==> src/rtl/tank_game_engine.sv <==
// Two-player tank battle engine: tank movement, per-player bullet pools,
// firing on rising edges and hit detection, all published as 32-bit sprite words.
module tank_game_engine #(
    parameter int MAX_BULLETS = 8
) (
    input  logic        clk,
    input  logic        reset,
    input  logic        video_on,
    input  logic        game_on,
    input  logic        up1,
    input  logic        down1,
    input  logic        left1,
    input  logic        right1,
    input  logic        fire1,
    input  logic        up2,
    input  logic        down2,
    input  logic        left2,
    input  logic        right2,
    input  logic        fire2,
    output logic [31:0] tank_ram_data,
    output logic [31:0] oppo_ram_data,
    output logic [31:0] bullet_ram_data [0:2*MAX_BULLETS-1]
);
    localparam int NB = 2 * MAX_BULLETS;

    logic [31:0] r_tank, r_oppo;
    logic [31:0] r_bul [0:NB-1];
    logic        r_fire1_q, r_fire2_q;

    logic [31:0] w_tank_mv, w_oppo_mv, w_tank_nxt, w_oppo_nxt;
    logic [31:0] w_bul_nxt [0:NB-1];
    logic [32:0] w_res;
    logic        w_hit_tank, w_hit_oppo, w_spawn1, w_spawn2, w_found1, w_found2;
    logic        w_unused_video;

    // video_on only qualifies the renderer; the engine state never depends on it
    assign w_unused_video = video_on;

    // Move one tank 1 px in the highest-priority pressed direction; clamp and
    // cancel the move if it would overlap the other (active) tank.
    function automatic logic [31:0] f_tank_move(input logic [31:0] me, input logic [31:0] oth,
                                                input logic up, input logic dn,
                                                input logic lf, input logic rt);
        logic [10:0] x, y, nx, ny, ox, oy;
        logic [1:0]  d;
        x  = {1'b0, me[27:18]};
        y  = {1'b0, me[17:8]};
        ox = {1'b0, oth[27:18]};
        oy = {1'b0, oth[17:8]};
        nx = x;
        ny = y;
        d  = me[31:30];
        if (up) begin
            d = 2'd0;
            if (y != 11'd0) ny = y - 11'd1;
        end else if (dn) begin
            d = 2'd2;
            if (y < 11'd448) ny = y + 11'd1;
        end else if (lf) begin
            d = 2'd3;
            if (x != 11'd0) nx = x - 11'd1;
        end else if (rt) begin
            d = 2'd1;
            if (x < 11'd608) nx = x + 11'd1;
        end
        if (oth[28] && (nx < ox + 11'd32) && (ox < nx + 11'd32) &&
            (ny < oy + 11'd32) && (oy < ny + 11'd32)) begin
            nx = x;
            ny = y;
        end
        if (!me[28]) return me;
        return {d, 1'b0, 1'b1, nx[9:0], ny[9:0], 8'h00};
    endfunction

    // Advance one bullet 2 px; returns {hit, next word}. Signed math so a step
    // past 0 is seen as leaving the field rather than wrapping to 1023.
    function automatic logic [32:0] f_bullet(input logic [31:0] b, input logic [31:0] tgt);
        logic signed [11:0] bx, by, tx, ty;
        logic               out, hit;
        bx = $signed({2'b00, b[27:18]});
        by = $signed({2'b00, b[17:8]});
        tx = $signed({2'b00, tgt[27:18]});
        ty = $signed({2'b00, tgt[17:8]});
        case (b[31:30])
            2'd0:    by = by - 12'sd2;
            2'd1:    bx = bx + 12'sd2;
            2'd2:    by = by + 12'sd2;
            default: bx = bx - 12'sd2;
        endcase
        out = (bx < 12'sd0) || (bx > 12'sd636) || (by < 12'sd0) || (by > 12'sd476);
        hit = tgt[28] && (bx < tx + 12'sd32) && (tx < bx + 12'sd4) &&
              (by < ty + 12'sd32) && (ty < by + 12'sd4);
        if (!b[28]) return 33'd0;
        if (hit || out) return {hit, 32'd0};
        return {1'b0, b[31:28], bx[9:0], by[9:0], 8'h00};
    endfunction

    // Next-state for tanks and bullets: move, hit, then spawn into free slots
    always_comb begin
        w_hit_tank = 1'b0;
        w_hit_oppo = 1'b0;
        w_found1   = 1'b0;
        w_found2   = 1'b0;
        w_res      = 33'd0;
        w_tank_mv  = f_tank_move(r_tank, r_oppo, up1, down1, left1, right1);
        w_oppo_mv  = f_tank_move(r_oppo, r_tank, up2, down2, left2, right2);
        w_spawn1   = fire1 && !r_fire1_q && r_tank[28];
        w_spawn2   = fire2 && !r_fire2_q && r_oppo[28];
        for (int i = 0; i < NB; i++) begin
            w_res        = f_bullet(r_bul[i], (i < MAX_BULLETS) ? r_oppo : r_tank);
            w_bul_nxt[i] = w_res[31:0];
            if (i < MAX_BULLETS) w_hit_oppo = w_hit_oppo | w_res[32];
            else                 w_hit_tank = w_hit_tank | w_res[32];
        end
        for (int i = 0; i < MAX_BULLETS; i++) begin
            if (w_spawn1 && !w_found1 && !r_bul[i][28]) begin
                w_bul_nxt[i] = {w_tank_mv[31:30], 1'b0, 1'b1, w_tank_mv[27:18] + 10'd14,
                                w_tank_mv[17:8] + 10'd14, 8'h00};
                w_found1 = 1'b1;
            end
            if (w_spawn2 && !w_found2 && !r_bul[MAX_BULLETS+i][28]) begin
                w_bul_nxt[MAX_BULLETS+i] = {w_oppo_mv[31:30], 1'b1, 1'b1,
                                            w_oppo_mv[27:18] + 10'd14,
                                            w_oppo_mv[17:8] + 10'd14, 8'h00};
                w_found2 = 1'b1;
            end
        end
        w_tank_nxt     = w_tank_mv;
        w_tank_nxt[28] = w_tank_mv[28] & ~w_hit_tank;
        w_oppo_nxt     = w_oppo_mv;
        w_oppo_nxt[28] = w_oppo_mv[28] & ~w_hit_oppo;
    end

    // State register: fire history always samples, game words only when game_on
    always_ff @(posedge clk) begin
        if (!reset) begin
            r_tank    <= {2'd0, 1'b0, 1'b1, 10'd160, 10'd400, 8'h00};
            r_oppo    <= {2'd2, 1'b0, 1'b1, 10'd480, 10'd64, 8'h00};
            r_fire1_q <= 1'b0;
            r_fire2_q <= 1'b0;
            for (int i = 0; i < NB; i++) r_bul[i] <= 32'd0;
        end else begin
            r_fire1_q <= fire1;
            r_fire2_q <= fire2;
            if (game_on) begin
                r_tank <= w_tank_nxt;
                r_oppo <= w_oppo_nxt;
                for (int i = 0; i < NB; i++) r_bul[i] <= w_bul_nxt[i];
            end
        end
    end

    assign tank_ram_data   = r_tank;
    assign oppo_ram_data   = r_oppo;
    assign bullet_ram_data = r_bul;

endmodule

==> config.mk <==
export PLATFORM = asap7
export DESIGN_NAME = tank_game_engine
export DESIGN_NICKNAME = d
export VERILOG_FILES = /design/src/rtl/tank_game_engine.sv
export SDC_FILE = /design/constraint.sdc
export NUM_CORES = 2
export LEC_CHECK = 0
export BUFFER_PORTS_ARGS = -buffer_cell BUFx2_ASAP7_75t_R
export CORE_ASPECT_RATIO = 1.4
export CORE_MARGIN = 1
export CORE_UTILIZATION = 45
export CORNER = TC
export CTS_CLUSTER_DIAMETER = 8
export DETAILED_ROUTE_END_ITERATION = 6
export PLACE_DENSITY = 0.64
export SKIP_CTS_REPAIR_TIMING = 1
export SLEW_MARGIN = 15
export SYNTH_ARGS = -nofsm -noshare
export SYNTH_HDL_FRONTEND = slang
export SYNTH_SLANG_ARGS = --single-unit
==> constraint.sdc <==
# times in ps, capacitances in fF
create_clock -name clk -period 990 [get_ports clk]
set_input_delay 198 -clock clk [delete_from_list [all_inputs] [get_ports clk]]
set_output_delay 198 -clock clk [all_outputs]
set_load 2 [all_outputs]
==> impl_results.md <==
- Worst vdd ir: around 2300 uV
- Fillers: 9480
- Slew Limit Fails: 0
- FF+latch count, synth: ~420
- Endpoints failing hold: 0
- M2 usage: 0.335
- Fin Setup TNS: 0 ps
- Ys async rst share: 0
- Worst-path cell chain: BUFx2 > NOR2x1 > AND3x1 > AO32x1 > AOI22x1 > AND3x1 > NAND3x1 > AO221x1 > AO21x1 > OR5x1 > OAI21x1 > AO21x1 > AOI211x1 > NAND2x1 > AO32x1 > OA21x2
- Comb pwr share: 0.406
- Synth top area share: 0.154
- First-pass GRT wire length: 41100 um
- Initial Util: 0.452
- Worst-skew pair later-pin latency: 100 ps
- Reg2Reg Setup Slack: 130 ps
- CP Capture Type: register
- # nets final: between 7000 and 8000
- Bufs and invs on worst path: 1
- CP required: ~1100 ps
- WL per Instance: 4.00 um
- Rows: approximately 190
- Syn avg cell area: 0.115 sq um
- Worst slack at placement: 44.4 ps
- Setup Viol. Count Final: 0
- Grt ovf: 0
- Area delta synth->final: 5.67%
- Drt total wl: 30300 um
- Total CTS buffers: 50
- Clock Root Buffer: BUFx16f
- Setup ws final: 123 ps
- Routing usage on M4: 0.0523
- Skew final: 11.9 ps
- Setup Crit Path Kind: in -> reg
- RSZ-0062 raised after global routing: false
- H-tree depth: 2
- Placer Congestion: 0.648
- Routed Antenna Nets: 0
- Synth Instances: 7002
- Vias: approximately 73000
- Reg2reg end: bullet_ram_data[217]
- Area of placed instances: 817 sq um
- IO buf count: ~430
- Die H: ~52 um
- R2R Path Start: oppo_ram_data[20]
- CP arrival: 942 ps
- Tot GR Track Use: 0.174
- Crit path largest cell delay: 80 ps
- Die area: 1970 sq um
- Post-route cell area: 851 sq um
- Dpl hpwl: 23300 um
- Share of cells above drive strength 1: 0.408
- Post-synthesis sequential area ratio: 0.154
- Routed vias/inst: approximately 9.6
- First-pass DRT Iterations: 6
- Crit path depth: 16
- CTS clock-pin slew for the worst setup and hold paths: 15 ps
- GRT Max-Usage Layer: M3
- Min Hold Slack: a little under 70 ps
- Synth warnings: 1
- Clk sinks: about 420
- Fin cells: 7563
- Slew at the pin closest to its max-slew limit: 298 ps
- Die X: 37.8 um
- Top-count cell post-synth: BUFx2
- Largest net degree at the start of global routing: 136
- Cell family with most CP delay: compound AO/OA/AOI/OAI gates
- Outcome: finished clean
- Clock Path Buffers: 3
- Clock network power share: 0.366
- M3 usage: 0.379
- Core area: around 1800 sq um
- CTS tree: done
- DR DRC count: 0
- Leak: 839 nW
- Register share of total power: 0.228
- Max-slew headroom: 0.0696
- Hold WC Path Type: reg -> reg
- Antenna diodes: 0
- Vias in the first global route: 61338
- Setup crit end: bullet_ram_data[217]
- Switching part of the total: 0.372
- Synth top cells by count: 665 x BUFx2, 586 x INVx1, 498 x XNOR2x2
- CP Launch Type: input pin
- Crit-path max FO: 14
- Cells on worst reg2reg path: 16
- Synth Flop Type: DFFHQNx1
- Ports: just under 600
- Power Dens Cells: slightly below 3000 nW/um^2
- Yosys cell types: 50
- Iter 0 DRT Violations: 1694
- Fin crit share: 0.875
- DP Cell Count: 7469
- Worst setup path startpoint: up2
- Internal Pwr Total: 1.56 mW
- Synth top area cells: DFFHQNx1 15%, XNOR2x2 9.9%, BUFx2 6.0%, AO21x1 5.0%, AND2x2 4.8%
- Synth area leader: DFFHQNx1
- Crit path time final: just under 900 ps
- Crit-path slowest cell: NAND2x1
- Sw power: 0.922 mW
- Max_cap viols: 0
- Fmax: 1150 MHz
- Cell Area, Synth: 805 sq um
cell type report:
cell class | count | area (sq um) | share of cell area
clock inverter | 35 | 9.37 | 0.0110
tie | 154 | 6.74 | 0.00791
tap | 463 | 13.5 | 0.0159
multi-input combinational | 5303 | 605 | 0.711
clock buffer | 58 | 24.3 | 0.0286
sequential | 424 | 124 | 0.145
timing repair buffer | 537 | 42.3 | 0.0496
inverter | 589 | 25.9 | 0.0304
through the flow:
stage	util	power, mW
floorplan	-	1.41
global placement	0.458	1.56
detailed placement	0.458	1.57
CTS	0.477	2.46
global route	0.477	2.52
finish	0.477	2.48
routing by layer:
layer | wire length (um) | up-vias | part of all wire
M3 | 15200 | 6130 | 0.50
M6 | 9 | 12 | 0.00030
M7 | 97 | - | 0.0032
M1 | - | 25212 | -
M4 | 4010 | 931 | 0.13
M2 | 8710 | 40304 | 0.29
M5 | 2190 | 22 | 0.072
layout by cell type, fill, tap and decap left out, types with 277 or more instances in the layout:
| cell | count |
|---|---|
| DFFHQNx1 | 422 |
| AND3x1 | 277 |
| OA21x2 | 370 |
| NAND2x1 | 365 |
| AO21x1 | 456 |
| AND2x2 | 443 |
| INVx1 | 584 |
| OR3x1 | 307 |
| XNOR2x2 | 498 |
| BUFx2 | 432 |
power groups by stage:
| stage | registers, mW | logic (mW) | clock network, mW |
|---|---|---|---|
| detailed placement | 0.580 | 0.988 | 0 |
| floorplan | 0.555 | 0.850 | 0 |
| global placement | 0.579 | 0.982 | 0 |
| global route | 0.566 | 1.03 | 0.923 |
| finish | 0.565 | 1.01 | 0.908 |
| CTS | 0.565 | 0.991 | 0.902 |
logic make-up after synthesis:
group	share of synthesized area
AO/OA/AOI/OAI	0.317
flip-flops	0.154
adder cells (fa/ha/maj)	0.0357
XOR/XNOR	0.118
other	0.0000543
buffers and inverters	0.0948
AND/OR/NAND/NOR	0.281
worst min-delay path by stage:
stage | start | endpoint | slack (ps) | cells past startpoint
after floorplan | bullet_ram_data[93] | bullet_ram_data[93] | 65 | 2
after global placement | bullet_ram_data[93] | bullet_ram_data[93] | 67 | 2
after detailed placement | bullet_ram_data[93] | bullet_ram_data[93] | 68 | 2
after CTS | bullet_ram_data[93] | bullet_ram_data[93] | 68 | 2
after global routing | bullet_ram_data[93] | bullet_ram_data[93] | 72 | 2
final | bullet_ram_data[93] | bullet_ram_data[93] | 68 | 2
state kept, by name, indices dropped and copies added, names as in the netlist:
name	flops
bullet_ram_data	376
oppo_ram_data	23
tank_ram_data	23
r_fire1_q	1
r_fire2_q	1
tightest hold or removal path: stages, from the launching register on:
cell and delay, ps:
DFFHQNx1 55, OAI21x1 10, AND3x1 17
No activity file was read; power rests on OpenSTA's default activity.
